[src/rtl/uart_tx_frame.sv]
// uart_tx_frame: UART transmit framer.
// Sends start bit, G_WIDTH data bits LSB first, an optional parity bit and one or
// two stop bits. Bit period, parity mode and stop count are latched with each word.
module uart_tx_frame #(
  parameter int unsigned G_WIDTH     = 8,
  parameter int unsigned G_DIV_WIDTH = 16
) (
  input  logic                   i_clk,
  input  logic                   i_rst,
  input  logic [G_WIDTH-1:0]     i_tx_data,
  input  logic                   i_tx_valid,
  output logic                   o_tx_ready,
  input  logic [G_DIV_WIDTH-1:0] i_baud_div,
  input  logic [2:0]             i_parity_mode,
  input  logic                   i_two_stop,
  output logic                   o_tx,
  output logic                   o_busy,
  output logic                   o_done
);

  localparam int unsigned C_BW = (G_WIDTH > 1) ? $clog2(G_WIDTH) : 1;
  localparam logic [C_BW-1:0]        C_LAST_BIT = C_BW'(G_WIDTH - 1);
  localparam logic [G_DIV_WIDTH-1:0] C_DIV_ONE  = G_DIV_WIDTH'(1);
  localparam logic [G_DIV_WIDTH-1:0] C_DIV_TWO  = G_DIV_WIDTH'(2);

  typedef enum logic [2:0] {
    S_IDLE,
    S_START,
    S_DATA,
    S_PARITY,
    S_STOP
  } state_t;

  state_t                 r_state;
  logic [G_DIV_WIDTH-1:0] r_baud_cnt;
  logic [G_DIV_WIDTH-1:0] r_div;
  logic [C_BW-1:0]        r_bit_cnt;
  logic [G_WIDTH-1:0]     r_shift;
  logic                   r_par_en;
  logic                   r_par_bit;
  logic                   r_two_stop;
  logic                   r_stop_idx;
  logic                   r_tx;
  logic                   r_tx_ready;
  logic                   r_done;

  logic                   w_accept;
  logic [G_DIV_WIDTH-1:0] w_div_eff;
  logic                   w_par_en;
  logic                   w_par_bit;
  logic                   w_bit_end;
  logic                   w_pre_end;
  logic                   w_div_is_one;
  logic                   w_last_stop;
  logic                   w_final_next;

  assign w_accept     = i_tx_valid & r_tx_ready;
  assign w_div_eff    = (i_baud_div == '0) ? C_DIV_ONE : i_baud_div;
  assign w_div_is_one = (r_div == C_DIV_ONE);
  assign w_bit_end    = (r_baud_cnt == (r_div - C_DIV_ONE));
  assign w_pre_end    = !w_div_is_one && (r_baud_cnt == (r_div - C_DIV_TWO));
  assign w_last_stop  = (r_stop_idx == r_two_stop);

  // Decode the parity mode and compute the parity bit of the word being offered
  always_comb begin
    w_par_en  = 1'b0;
    w_par_bit = 1'b0;
    case (i_parity_mode)
      3'b001: begin w_par_en = 1'b1; w_par_bit = ^i_tx_data;  end
      3'b010: begin w_par_en = 1'b1; w_par_bit = ~^i_tx_data; end
      3'b011: begin w_par_en = 1'b1; w_par_bit = 1'b1;        end
      3'b100: begin w_par_en = 1'b1; w_par_bit = 1'b0;        end
      default: begin w_par_en = 1'b0; w_par_bit = 1'b0;       end
    endcase
  end

  // Flag that the coming cycle is the final clock of the frame: done/ready are
  // raised one cycle early so a back-to-back word is accepted with no idle gap
  always_comb begin
    w_final_next = 1'b0;
    case (r_state)
      S_DATA:   w_final_next = w_bit_end && (r_bit_cnt == C_LAST_BIT) &&
                               !r_par_en && !r_two_stop && w_div_is_one;
      S_PARITY: w_final_next = w_bit_end && !r_two_stop && w_div_is_one;
      S_STOP:   w_final_next = w_last_stop ? w_pre_end : (w_bit_end && w_div_is_one);
      default:  w_final_next = 1'b0;
    endcase
  end

  // Framing FSM with baud counter, shift register and registered line/handshake outputs
  always_ff @(posedge i_clk or posedge i_rst) begin
    if (i_rst) begin
      r_state    <= S_IDLE;
      r_baud_cnt <= '0;
      r_div      <= C_DIV_ONE;
      r_bit_cnt  <= '0;
      r_shift    <= '0;
      r_par_en   <= 1'b0;
      r_par_bit  <= 1'b0;
      r_two_stop <= 1'b0;
      r_stop_idx <= 1'b0;
      r_tx       <= 1'b1;
      r_tx_ready <= 1'b1;
      r_done     <= 1'b0;
    end else begin
      r_done <= w_final_next;
      if (w_final_next) begin
        r_tx_ready <= 1'b1;
      end
      case (r_state)
        S_IDLE: begin
          if (w_accept) begin
            r_state    <= S_START;
            r_baud_cnt <= '0;
            r_bit_cnt  <= '0;
            r_stop_idx <= 1'b0;
            r_div      <= w_div_eff;
            r_shift    <= i_tx_data;
            r_par_en   <= w_par_en;
            r_par_bit  <= w_par_bit;
            r_two_stop <= i_two_stop;
            r_tx       <= 1'b0;
            r_tx_ready <= 1'b0;
          end
        end

        S_START: begin
          if (w_bit_end) begin
            r_baud_cnt <= '0;
            r_state    <= S_DATA;
            r_tx       <= r_shift[0];
          end else begin
            r_baud_cnt <= r_baud_cnt + C_DIV_ONE;
          end
        end

        S_DATA: begin
          if (w_bit_end) begin
            r_baud_cnt <= '0;
            if (r_bit_cnt == C_LAST_BIT) begin
              if (r_par_en) begin
                r_state <= S_PARITY;
                r_tx    <= r_par_bit;
              end else begin
                r_state    <= S_STOP;
                r_stop_idx <= 1'b0;
                r_tx       <= 1'b1;
              end
            end else begin
              r_bit_cnt <= r_bit_cnt + 1'b1;
              r_shift   <= {1'b0, r_shift[G_WIDTH-1:1]};
              r_tx      <= r_shift[1];
            end
          end else begin
            r_baud_cnt <= r_baud_cnt + C_DIV_ONE;
          end
        end

        S_PARITY: begin
          if (w_bit_end) begin
            r_baud_cnt <= '0;
            r_state    <= S_STOP;
            r_stop_idx <= 1'b0;
            r_tx       <= 1'b1;
          end else begin
            r_baud_cnt <= r_baud_cnt + C_DIV_ONE;
          end
        end

        S_STOP: begin
          if (w_bit_end) begin
            r_baud_cnt <= '0;
            if (w_last_stop) begin
              // Final clock of the frame: ready is already high, so chain the next word here
              if (w_accept) begin
                r_state    <= S_START;
                r_bit_cnt  <= '0;
                r_stop_idx <= 1'b0;
                r_div      <= w_div_eff;
                r_shift    <= i_tx_data;
                r_par_en   <= w_par_en;
                r_par_bit  <= w_par_bit;
                r_two_stop <= i_two_stop;
                r_tx       <= 1'b0;
                r_tx_ready <= 1'b0;
              end else begin
                r_state <= S_IDLE;
                r_tx    <= 1'b1;
              end
            end else begin
              r_stop_idx <= 1'b1;
            end
          end else begin
            r_baud_cnt <= r_baud_cnt + C_DIV_ONE;
          end
        end

        default: begin
          r_state <= S_IDLE;
          r_tx    <= 1'b1;
        end
      endcase
    end
  end

  assign o_tx       = r_tx;
  assign o_tx_ready = r_tx_ready;
  assign o_busy     = ~r_tx_ready;
  assign o_done     = r_done;

endmodule

[config.mk]
export PLATFORM = asap7
export DESIGN_NAME = uart_tx_frame
export DESIGN_NICKNAME = d
export VERILOG_FILES = /design/src/rtl/uart_tx_frame.sv
export SDC_FILE = /design/constraint.sdc
export NUM_CORES = 1
export LEC_CHECK = 0
export BUFFER_PORTS_ARGS = -buffer_cell BUFx4_ASAP7_75t_R
export CAP_MARGIN = 40
export CORE_ASPECT_RATIO = 0.6
export CORE_UTILIZATION = 55
export CORNER = TC
export CTS_CLUSTER_SIZE = 10
export DETAILED_ROUTE_END_ITERATION = 7
export PLACE_DENSITY = 0.84
export SLEW_MARGIN = 20
export SYNTH_ARGS = -nofsm -noshare
export SYNTH_HDL_FRONTEND = slang
export SYNTH_SLANG_ARGS = --single-unit
[constraint.sdc]
# times in ps, capacitances in fF
create_clock -name i_clk -period 503 [get_ports i_clk]
set_input_delay 25.15 -clock i_clk [delete_from_list [all_inputs] [get_ports i_clk]]
set_output_delay 25.15 -clock i_clk [all_outputs]
set_load 2 [all_outputs]
# Word-level counts from Yosys, hierarchy flattened
# Cells that the tools add are included.
[totals] regBits=53 in_bits=31 out_inout_bits=4 elab_cells=136
[classes] add_sub_neg=4 eq_ne=22 mux=69 bitwise=2 n_reduce_logical=27
[ops] op="$mux W16" n=6
[ops] op="$pmux W16 S2" n=2
[ops] op="$mux W8" n=5
[ops] op="$mux W3" n=13
[ops] op="$eq A16 B16 Y1" n=2
[ops] op="$mux W1" n=32
[ops] op="$pmux W8 S3" n=1
[ops] op="$ne A2 B2 Y1 const B" n=9
[ops] op="$add A16 B1 Y16 const B" n=1
[ops] op="$eq A16 B1 Y1 const B" n=1
[ops] op="$logic_not A16 Y1" n=1
[ops] op="$sub A16 B1 Y16 const B" n=1
[ops] op="$sub A16 B2 Y16 const B" n=1
[ops] op="$pmux W3 S5" n=1
[ops] op="$eq A3 B2 Y1 const B" n=4
[ops] op="$reduce_and A6 Y1" n=2
[ops] op="$eq A3 B3 Y1 const B" n=3
[ops] op="$pmux W3 S3" n=1
[ops] op="$logic_and A1 B1 Y1" n=8
[ops] op="$pmux W1 S2" n=4
[ops] op="$reduce_or A4 Y1" n=2
[ops] op="$reduce_xnor A8 Y1" n=1
[ops] op="$reduce_xor A8 Y1" n=1
[ops] op="$reduce_and A7 Y1" n=1
[ops] op="other kinds (16)" n=21

# Depth between registers and ports, before layout
# Gate-level depths: netlist (run 1).
[logic_depth] depth_word=12 ltp_mapped=11 ltp_nobuf=8

# Worst setup path before layout (run 1)
# Ideal clock, no wire load.
[synth_path] path_kind="reg2reg" start="register r_state[0]" end="register r_baud_cnt[15]" setup_time_ps=18.8 arrival_ps=382.2 setup_slack_ps=102.1 stages_incl_launch_ff=10 n_path_buf=1 synth_period_minus_slack_ps=400.9 cell_sequence="DFFASRHQNx1 -> BUFx2 -> AND3x1 -> OA21x2 -> OR4x1 -> OR5x1 -> OR4x1 -> OR3x1 -> XOR2x2 -> AND2x2"
[synth_via] elab_chain_len=4
[synth_lines] item="start, declared" line_no="34" text="state_t r_state;"
[synth_lines] item="start signal, assigned" line_no="93" text="r_state <= S_IDLE;"
[synth_lines] item="start signal, assigned" line_no="113" text="r_state <= S_START;"
[synth_lines] item="start signal, assigned" line_no="130" text="r_state <= S_DATA;"
[synth_lines] item="$eq A3 B3 Y1, or another cell as far along" line_no="110" text="case (r_state)"
[synth_lines] item="$reduce_or A4 Y1 (no source line)"
[synth_lines] item="$reduce_bool A2 Y1 (no source line)"
[synth_lines] item="$reduce_and A2 Y1 (no source line)"
[synth_lines] item="end signal, assigned" line_no="133" text="r_baud_cnt <= r_baud_cnt + C_DIV_ONE;"
[synth_lines] item="end signal, assigned" line_no="155" text="r_baud_cnt <= r_baud_cnt + C_DIV_ONE;"
[synth_lines] item="end signal, assigned" line_no="166" text="r_baud_cnt <= r_baud_cnt + C_DIV_ONE;"
[synth_lines] item="end, declared" line_no="35" text="logic [G_DIV_WIDTH-1:0] r_baud_cnt;"
# Parallel ways exist; a longest one is shown, timed or not.
# A chain may end at the register's enable or synchronous reset.

# Worst setup path in the final report (run 1)
[layout_path] start="register r_div[1]" end="register r_div[7]"
[layout_via] elab_chain_len=4
[layout_lines] item="start, declared" line_no="36" text="logic [G_DIV_WIDTH-1:0] r_div;"
[layout_lines] item="start signal, assigned" line_no="117" text="r_div <= w_div_eff;"
[layout_lines] item="start signal, assigned" line_no="179" text="r_div <= w_div_eff;"
[layout_lines] item="$sub A16 B1 Y16" line_no="60" text="assign w_bit_end = (r_baud_cnt == (r_div - C_DIV_ONE));"
[layout_lines] item="$eq A16 B16 Y1" line_no="60"
[layout_lines] item="$ne A2 B2 Y1 (no source line)"
[layout_lines] item="$reduce_and A3 Y1 (no source line)"
# No other way between the ends.

==> results.sh, run 1 <==
export IMPL_syn_area_um2=58.87
export IMPL_yosysSeqAreaShare_pct=34.13
export IMPL_cellLeakagePower_nw=60.31
export IMPL_wl_m4_um=144
export IMPL_place_gp_congestion=0.5748
export IMPL_dr_first_iter_drc_count=154
export IMPL_crit_type="register to register"
export IMPL_coreArea_um2=104.0
export IMPL_required_ps=549
export IMPL_synth_cells=429
export IMPL_cts_hold_buf=17
export IMPL_clockBufferDepth=2
export IMPL_worstMarginPinSlew_ps=162.9
export IMPL_critPathMaxStageDelay_ps=95
export IMPL_clock_latency_ps=62
export IMPL_layout_nets=552
export IMPL_io_buffers=34
export IMPL_num_vias=4307
export IMPL_cts_setup_buffers=0
export IMPL_crit_path_start_kind="register"
export IMPL_grt_pass1_wl_um=1809
export IMPL_crit_chain="AND3x1 > AND4x1 > XOR2x1 > AND5x1 > AND5x2 > OAI21x1 > BUFx3 > NAND2x1 > OA21x2"
export IMPL_fp_dieH_um=10.01
export IMPL_synth_warnings=1
export IMPL_synth_cell_types=36
export IMPL_slew_violations=0
export IMPL_power_uw=177.2
export IMPL_rsz0062_at_grt="false"
export IMPL_n_antenna_cell=0
export IMPL_status="complete, no violations"
export IMPL_clock_fmax_mhz=2186
export IMPL_peakVddDrop_mv=1.216
export IMPL_initial_core_util_pct=56.60
export IMPL_cts_buffers_inserted=5
export IMPL_grt_ovfl_total=0
export IMPL_path_clk_slew_ps=33
export IMPL_ios=35
export IMPL_maxCapViolCount=0
export IMPL_synth_seq_cells=53
export IMPL_wl_m3_um=509
export IMPL_crit_path_end_kind="register"
export IMPL_htreeDepth=2
export IMPL_fin_crit_ps=457.4
export IMPL_cp_slowest_cell="DFFASRHQNx1"
export IMPL_die_area_um2=153.8
export IMPL_cp_arrival_ps=504
export IMPL_syn2layout_area_growth_pct=13.79
export IMPL_grt_pass1_vias=3731
export IMPL_pwr_density_cell_nw_per_um2=2645
export IMPL_tritoncts="built"
export IMPL_finClkSkew_ps=4.556
export IMPL_drc=0
export IMPL_timing_setup_tns_ps=0
export IMPL_grt_max_degree=35
export IMPL_routedWlPerCell_um=1.941
export IMPL_cts_root_buf="BUFx4"
export IMPL_setup_viol=0
export IMPL_finalHoldViolCount=0
export IMPL_fin_crit_sh_pct=90.93
export IMPL_avgSynthCellArea_um2=0.1372
export IMPL_hold_path_class="primary input to register"
export IMPL_post_dp_hpwl_um=878.7
export IMPL_dieWidth_um=15.36
export IMPL_grt_usage_pct=9.184
export IMPL_drive_gt1_share_pct=36.97
export IMPL_cts_sinks=53
export IMPL_rows=29
export IMPL_ctsResizeCount=0
export IMPL_worstPathMaxFanout=23
export IMPL_drt_total_wl_um=1126
export IMPL_m2_length_um=446
export IMPL_relSlewSlack_pct=49.11
export IMPL_drtPass1Iterations=4
export IMPL_viasPerCell=7.426
export IMPL_final_antenna_net_count=0
[per-layer routing]
metal  vias up  track usage, %  part of all wire (%)
M4          30           2.632                    13
M7           -               0                     0
M2        2357           24.73                    40
M3         308           16.08                    45
M1        1612               -                     -
M6           0               0                     0
M5           0           1.685                   2.3
[through the flow]
stage	utilization, %	hold WS [ps]	setup slack [ps]	area [um^2]	std cells
after floorplan	-	35.82	102.1	61.15	481
after global placement	62.10	56.69	63.76	64.59	553
after detailed placement	62.10	57.28	55.09	64.59	553
after CTS	64.27	0.3788	50.15	66.85	578
after global routing	64.41	2.308	34.21	67.00	580
final	64.41	5.004	45.60	67.00	580
[kinds of logic after synthesis]
group	after synthesis	synth area share [%]
DFF	53	34.13
buffers and inverters	60	6.439
and+or+nand+nor	168	27.04
other	1	0.07429
AOI/OAI and AO/OA	94	17.83
xor gates and xnor gates	53	14.49
[state kept, by name (all words and copies together) (netlist names)]
name and cells:
r_par_en 1, o_tx 1, r_two_stop 1, r_shift 8, o_done 1, r_baud_cnt 16
r_bit_cnt 3, r_stop_idx 1, o_tx_ready 1, r_div 16, r_par_bit 1, r_state 3
[where the power goes]
| part | total [mW] | switching (mW) | internal, mW | leakage [nW] |
|---|---|---|---|---|
| Clock | 0.0676 | 0.0456 | 0.0220 | 0.969 |
| Sequential | 0.0862 | 0 | 0.0862 | 9.25 |
| Combinational | 0.0234 | 0.0111 | 0.0123 | 50.1 |
[synth_stat cells]
master | number | area, um^2
DFFASRHQNx1 | 53 | 20.09
XOR2x1 | 2 | 0.3499
NAND2x1 | 43 | 3.762
OR3x1 | 15 | 1.312
OR5x1 | 3 | 0.3499
NAND2x2 | 1 | 0.1458
AND2x2 | 21 | 1.837
AO21x1 | 15 | 1.312
AOI211x1 | 5 | 0.8748
OA211x2 | 10 | 1.166
NAND3x1 | 3 | 0.4811
BUFx4f | 1 | 0.1166
INVx1 | 33 | 1.443
AOI21x1 | 15 | 1.750
BUFx2 | 19 | 1.385
OA22x2 | 1 | 0.1458
OR4x1 | 7 | 0.7144
XOR2x2 | 17 | 2.726
OR3x2 | 1 | 0.1021
AND3x1 | 31 | 2.712
OAI21x1 | 11 | 1.283
AND4x2 | 1 | 0.1166
AND5x1 | 11 | 1.283
BUFx6f | 4 | 0.5832
AO221x1 | 1 | 0.1458
OR2x2 | 6 | 0.5249
XNOR2x2 | 34 | 5.453
AO33x2 | 1 | 0.1458
AND4x1 | 13 | 1.327
AND5x2 | 1 | 0.2916
OA21x2 | 30 | 3.062
AO32x1 | 3 | 0.3499
AO22x1 | 2 | 0.2624
NOR2x1 | 11 | 0.9623
TIEHIx1 | 1 | 0.04374
BUFx3 | 3 | 0.2624
[cell type report]
| class | count | area, um^2 |
|---|---|---|
| clock buffers | 5 | 0.5103 |
| inverters | 33 | 1.458 |
| multi-input cells | 315 | 34.95 |
| well taps | 58 | 1.691 |
| repair buffers | 60 | 5.468 |
| tie cells | 53 | 2.318 |
| flip-flops and latches | 53 | 20.09 |
| clock inverters | 3 | 0.5103 |
| fillers | 518 | 37.02 |
[critical path, delay by kind of cell, from the launching register on]
kind | cells | cell delay [ps]
DFF | 1 | 95
and+or+nand+nor | 5 | 230
xor gates and xnor gates | 1 | 25
buffers and inverters | 1 | 42
AOI/OAI and AO/OA | 2 | 42
[cells in the final DEF (no fill, tap or decap), types with 11 or more instances in the layout]
| cell | Yosys | final |
|---|---|---|
| DFFASRHQNx1 | 53 | 53 |
| AND3x1 | 31 | 31 |
| INVx1 | 33 | 32 |
| BUFx2 | 19 | 19 |
| OR3x1 | 15 | 15 |
| TIEHIx1 | 1 | 53 |
| NAND2x1 | 43 | 43 |
| OA21x2 | 30 | 30 |
| AO21x1 | 15 | 15 |
| AND5x1 | 11 | 11 |
| OAI21x1 | 11 | 11 |
| BUFx4 | 0 | 39 |
| AOI21x1 | 15 | 15 |
| XNOR2x2 | 34 | 34 |
| NOR2x1 | 11 | 11 |
| XOR2x2 | 17 | 17 |
| AND4x1 | 13 | 13 |
| AND2x2 | 21 | 21 |
[worst paths after layout]
check,cells after the start,startpoint,endpoint,slack (ps)
max,9,r_div[1]$_DFFE_PP0P_,r_div[7]$_DFFE_PP0P_,46
min,3,i_two_stop,r_two_stop$_DFFE_PP0P_,5
max reg2reg,9,r_div[1]$_DFFE_PP0P_,r_div[7]$_DFFE_PP0P_,46
min reg2reg,1,r_shift[4]$_DFFE_PP0P_,r_shift[4]$_DFFE_PP0P_,55
max in group asynchronous,4,i_rst,r_bit_cnt[2]$_DFFE_PP0P_,389
min in group asynchronous,3,i_rst,r_shift[7]$_DFFE_PP0P_,13
Power figures use the tool's default switching activity.
==> run 2: changes to the inputs <==
--- a/config.mk
+++ b/config.mk
@@ -12,6 +12,7 @@
 export CORNER = TC
 export CTS_CLUSTER_SIZE = 10
 export DETAILED_ROUTE_END_ITERATION = 7
+export HOLD_SLACK_MARGIN = 10.0
 export PLACE_DENSITY = 0.84
 export SLEW_MARGIN = 20
 export SYNTH_ARGS = -nofsm -noshare
==> run 2 against run 1 <==
  * Final cell count increased by 4.0%
  * Combinational power grew 12%
  * Fmax shrank 0.31%
  * Sequential power about the same
  * Hold slack better by 5.8 ps
  * Highest routed layer unchanged
  * Non-clock buffer count up 23
  * Routed wire length rose by 2.0%
  * Critical path type unchanged
  * Clock-buffer cell count did not move
  * First-iteration DRC count down 22%
  * Largest power group unchanged
  * Largest cell class unchanged
==> results.sh, run 2 (same netlist as run 1, synthesis figures left out) <==
export IMPL_status="complete, no violations"
export IMPL_cts_setup_buffers=0
export IMPL_crit_type="register to register"
export IMPL_pwr_density_cell_nw_per_um2=2625
export IMPL_peakVddDrop_mv=1.215
export IMPL_worstMarginPinSlew_ps=162.6
export IMPL_fin_crit_sh_pct=91.21
export IMPL_top_regs="r_baud_cnt: 16 flops, r_div: 16 flops, r_shift: 8 flops"
export IMPL_place_inst=553
export IMPL_n_antenna_cell=0
export IMPL_grt_pass1_wl_um=1863
export IMPL_setup_viol=0
export IMPL_timing_setup_tns_ps=0
export IMPL_r2r_end="r_div[7]$_DFFE_PP0P_"
export IMPL_required_ps=549
export IMPL_slew_violations=0
export IMPL_viasPerCell=7.235
export IMPL_cellLeakagePower_nw=61.94
export IMPL_grt_usage_pct=9.454
export IMPL_grt_ovfl_total=0
export IMPL_drc=0
export IMPL_dieWidth_um=15.36
export IMPL_ios=35
export IMPL_die_area_um2=153.8
export IMPL_dr_first_iter_drc_count=120
export IMPL_finalNonFillerCells=603
export IMPL_num_vias=4363
export IMPL_cp_arrival_ps=505
export IMPL_io_buffers=34
export IMPL_drt_total_wl_um=1148
export IMPL_syn2layout_area_growth_pct=16.64
export IMPL_htreeDepth=2
export IMPL_rsz0062_at_grt="false"
export IMPL_relSlewSlack_pct=49.18
export IMPL_fin_crit_ps=458.8
export IMPL_worst_r2r_startpoint="r_div[1]$_DFFE_PP0P_"
export IMPL_grt_max_degree=35
export IMPL_layout_nets=575
export IMPL_layout_common_cells="DFFASRHQNx1, TIEHIx1, NAND2x1, BUFx2, BUFx4"
export IMPL_finalHoldViolCount=0
export IMPL_clockBufferDepth=2
export IMPL_cts_buffers_inserted=5
export IMPL_routedWlPerCell_um=1.904
export IMPL_cts_sinks=53
export IMPL_clock_latency_ps=62
export IMPL_rows=29
export IMPL_hold_path_class="primary input to register"
export IMPL_min_from="i_tx_data[0]"
export IMPL_path_clk_slew_ps=33
export IMPL_drtPass1Iterations=3
export IMPL_crit_path_start_kind="register"
export IMPL_fp_dieH_um=10.01
export IMPL_worstPathMaxFanout=23
export IMPL_maxCapViolCount=0
export IMPL_initial_core_util_pct=56.60
export IMPL_whs_path_depth=4
export IMPL_power_uw=180.2
export IMPL_cts_root_buf="BUFx4"
export IMPL_post_dp_hpwl_um=878.7
export IMPL_r2r_setup_slack_ps=44
export IMPL_clock_fmax_mhz=2180
export IMPL_grt_pass1_vias=3859
export IMPL_ctsResizeCount=0
export IMPL_reg2reg_depth=9
export IMPL_tritoncts="built"
export IMPL_coreArea_um2=104.0
export IMPL_cts_hold_buf=41
export IMPL_place_gp_congestion=0.5748
export IMPL_crit_path_end_kind="register"
export IMPL_drive_gt1_share_pct=39.63
export IMPL_finClkSkew_ps=4.931
export IMPL_final_antenna_net_count=0
export IMPL_holdPathEnd="r_shift[0]$_DFFE_PP0P_"
-- run 2: changes by cell type in the layout (fill, tap and decap cells not counted) --
cell,before,now
BUFx2,19,42
-- run 2: report_power, final --
part	total, mW	internal (mW)	switching [mW]	leakage, nW
clock network	0.0678	0.0220	0.0457	0.969
registers	0.0862	0.0862	0	9.25
logic	0.0263	0.0144	0.0118	51.7
total	0.180	0.123	0.0576	61.9
-- run 2: worst max-delay path, cell delays in order, from the launching register on --
cell and delay (ps):
DFFASRHQNx1 95, AND3x1 74, AND4x1 50, XOR2x1 25, AND5x1 38, AND5x2 48
OAI21x1 17, BUFx3 42, NAND2x1 21, OA21x2 25
-- run 2: worst max-delay path by stage --
stage,start,endpoint,depth (start not counted)
floorplan,r_state[0]$_DFFE_PP0P_,r_baud_cnt[15]$_DFFE_PP0P_,9
global placement,r_div[1]$_DFFE_PP0P_,r_div[5]$_DFFE_PP0P_,9
detailed placement,r_div[1]$_DFFE_PP0P_,r_div[11]$_DFFE_PP0P_,9
CTS,r_div[1]$_DFFE_PP0P_,r_div[7]$_DFFE_PP0P_,9
global route,r_div[1]$_DFFE_PP0P_,r_div[7]$_DFFE_PP0P_,9
finish,r_div[1]$_DFFE_PP0P_,r_div[7]$_DFFE_PP0P_,9
-- run 2: per-stage QoR --
stage | hold WS (ps) | cell area, um^2 | setup WS (ps) | utilization [%]
2_1_floorplan | 35.82 | 61.15 | 102.1 | -
3_3_place_gp | 56.69 | 64.59 | 63.76 | 62.10
3_5_place_dp | 57.28 | 64.59 | 55.09 | 62.10
4_1_cts | 10.22 | 68.60 | 50.15 | 65.95
5_1_grt | 10.07 | 68.67 | 32.40 | 66.02
6_report | 10.78 | 68.67 | 44.19 | 66.02
-- run 2: per-layer routing --
metal,GRT usage (%),share of wire [%],wire [um],vias up
M1,-,-,-,1658
M2,25.04,39,449,2375
M3,16.90,46,525,302
M4,2.763,13,149,28
M5,1.685,2.0,23,0
M6,0,0,0,0
M7,0,0,0,-
-- run 2: layout make-up --
| class | count | area [um^2] |
|---|---|---|
| clock inverters | 3 | 0.5103 |
| clock buffers | 5 | 0.5103 |
| multi-input cells | 315 | 34.95 |
| tie cells | 53 | 2.318 |
| well taps | 58 | 1.691 |
| repair buffers | 83 | 7.144 |
| fillers | 514 | 35.34 |
| flip-flops and latches | 53 | 20.09 |
| inverters | 33 | 1.458 |
==> run 3: changes to the inputs <==
--- a/config.mk
+++ b/config.mk
@@ -7,7 +7,6 @@
 export LEC_CHECK = 0
 export BUFFER_PORTS_ARGS = -buffer_cell BUFx4_ASAP7_75t_R
 export CAP_MARGIN = 40
-export CORE_ASPECT_RATIO = 0.6
 export CORE_UTILIZATION = 55
 export CORNER = TC
 export CTS_CLUSTER_SIZE = 10
==> run 3 against run 2 <==
  * Global-route usage decreased by 0.061 points
  * Highest routed layer unchanged
  * Routed wire length decreased by 0.52%
  * Combinational power increased by 3%
  * Clock power decreased by 13%
  * Critical endpoint is now r_div[11]$_DFFE_PP0P_
==> results.sh, run 3 (same netlist as run 1, synthesis figures left out) <==
export IMPL_grt_pass1_vias=4038
export IMPL_htreeDepth=2
export IMPL_place_gp_congestion=0.5995
export IMPL_dp_slack_ps=57.12
export IMPL_coreArea_um2=105.8
export IMPL_setup_ws_ps=29.84
export IMPL_cts_root_buf="BUFx2"
export IMPL_worst_r2r_startpoint="r_div[1]$_DFFE_PP0P_"
export IMPL_r2r_end="r_div[11]$_DFFE_PP0P_"
export IMPL_rsz0062_at_grt="false"
export IMPL_hold_path_class="primary input to asynchronous set/reset pin"
export IMPL_dieWidth_um=12.35
export IMPL_final_antenna_net_count=0
export IMPL_place_inst=569
export IMPL_intPower_uw=115.2
export IMPL_r2r_setup_slack_ps=30
export IMPL_n_antenna_cell=0
export IMPL_cts_setup_buffers=0
export IMPL_initial_core_util_pct=55.63
export IMPL_num_vias=4333
export IMPL_required_ps=550
export IMPL_p_sw_share_pct=33.05
export IMPL_grt_max_degree=40
export IMPL_worstMarginPinSlew_ps=168.4
export IMPL_peakVddDrop_mv=1.550
export IMPL_finalHoldViolCount=0
export IMPL_status="complete, no violations"
export IMPL_clock_fmax_mhz=2113
export IMPL_grt_pass1_wl_um=1878
export IMPL_post_dp_hpwl_um=847
export IMPL_placed_area_um2=65.00
export IMPL_drive_gt1_share_pct=39.85
export IMPL_viasPerCell=6.955
export IMPL_layout_nets=577
export IMPL_wl_m3_um=609
export IMPL_path_clk_slew_ps=54
export IMPL_m2_length_um=402
export IMPL_finalNonFillerCells=623
export IMPL_drt_total_wl_um=1142
export IMPL_power_uw=172.1
export IMPL_cts_hold_buf=45
export IMPL_worstPathMaxFanout=39
export IMPL_crit_path_start_kind="register"
export IMPL_layout_common_cells="DFFASRHQNx1, TIEHIx1, BUFx2, NAND2x1"
export IMPL_tritoncts="built"
export IMPL_setup_viol=0
export IMPL_cp_arrival_ps=520
export IMPL_drtPass1Iterations=4
export IMPL_fin_crit_sh_pct=94.07
export IMPL_syn2layout_area_growth_pct=17.61
export IMPL_hold_slack_ps=12.05
export IMPL_cellLeakagePower_nw=61.76
export IMPL_fin_area_um2=69.24
export IMPL_slew_violations=0
export IMPL_final_util_pct=65.43
export IMPL_rows=38
export IMPL_top_regs="r_baud_cnt: 16 flops, r_div: 16 flops, r_shift: 8 flops"
export IMPL_crit_path_end_kind="register"
export IMPL_pwr_density_cell_nw_per_um2=2486
export IMPL_routedWlPerCell_um=1.833
export IMPL_clock_latency_ps=63
export IMPL_fillerInstances=533
export IMPL_grt_usage_pct=9.394
export IMPL_reg2reg_depth=9
export IMPL_maxCapViolCount=0
export IMPL_drc=0
export IMPL_fp_dieH_um=12.35
export IMPL_crit_type="register to register"
export IMPL_die_area_um2=152.4
export IMPL_critPathMaxStageDelay_ps=102
export IMPL_dr_first_iter_drc_count=124
export IMPL_wl_m4_um=103
export IMPL_p_sw_uw=56.90
export IMPL_relSlewSlack_pct=47.38
export IMPL_cts_buffers_inserted=5
export IMPL_ctsResizeCount=0
export IMPL_seqPwrFrac_pct=49.9
export IMPL_crit_chain="AND3x1 > AND4x1 > XOR2x1 > AND5x1 > AND5x2 > OAI21x1 > BUFx6f > NAND2x1 > OA21x2"
export IMPL_timing_setup_tns_ps=0
export IMPL_finClkSkew_ps=7.718
export IMPL_clockBufferDepth=2
export IMPL_ios=35
export IMPL_io_buffers=34
export IMPL_fin_crit_ps=473.2
export IMPL_grt_ovfl_total=0
export IMPL_clkPwrFrac_pct=34.3
export IMPL_cts_sinks=53
export IMPL_cp_slowest_cell="DFFASRHQNx1"
export IMPL_combPwrFrac_pct=15.8
## run 3: worst max-delay path by stage
| stage | from | end | slack, ps |
|---|---|---|---|
| after floorplan | r_state[0]$_DFFE_PP0P_ | r_baud_cnt[15]$_DFFE_PP0P_ | 102 |
| after global placement | r_div[1]$_DFFE_PP0P_ | r_div[0]$_DFFE_PP1P_ | 62 |
| after detailed placement | r_div[1]$_DFFE_PP0P_ | r_div[11]$_DFFE_PP0P_ | 57 |
| after CTS | r_div[1]$_DFFE_PP0P_ | r_div[11]$_DFFE_PP0P_ | 48 |
| after global routing | r_div[1]$_DFFE_PP0P_ | r_div[11]$_DFFE_PP0P_ | 28 |
| final | r_div[1]$_DFFE_PP0P_ | r_div[11]$_DFFE_PP0P_ | 30 |
## run 3: cell type report
cell class	count	area (um^2)	area share [%]
clock inverters	3	0.5249	0.7581
well taps	76	2.216	3.201
tie cells	53	2.318	3.348
flip-flops and latches	53	20.09	29.02
inverters	33	1.458	2.106
multi-input cells	315	34.95	50.47
clock buffers	5	0.3645	0.5264
repair buffers	85	7.319	10.57
## run 3: power groups by stage
stage / logic (mW) / registers [mW] / clock network (mW)
2_1_floorplan: 0.0123 / 0.0895 / 0
3_3_place_gp: 0.0208 / 0.0894 / 0
3_5_place_dp: 0.0211 / 0.0894 / 0
4_1_cts: 0.0267 / 0.0859 / 0.0599
5_1_grt: 0.0286 / 0.0859 / 0.0633
6_report: 0.0271 / 0.0859 / 0.0591
## run 3: metal layers
layer | global-route usage, % | part of all wire, % | vias to the layer above
M1 | - | - | 1664
M2 | 21.09 | 35 | 2375
M3 | 20.39 | 53 | 259
M4 | 1.984 | 9.0 | 35
M5 | 2.107 | 2.4 | 0
M6 | 0 | 0 | 0
M7 | 0 | 0 | -
## run 3: worst max-delay path: cells and delay by family, from the launching register on
kind | cells | cell delay [ps]
AND/OR/NAND/NOR | 5 | 234
AO/OA/AOI/OAI | 2 | 46
buffers and inverters | 1 | 32
XOR/XNOR | 1 | 24
flip-flops | 1 | 102
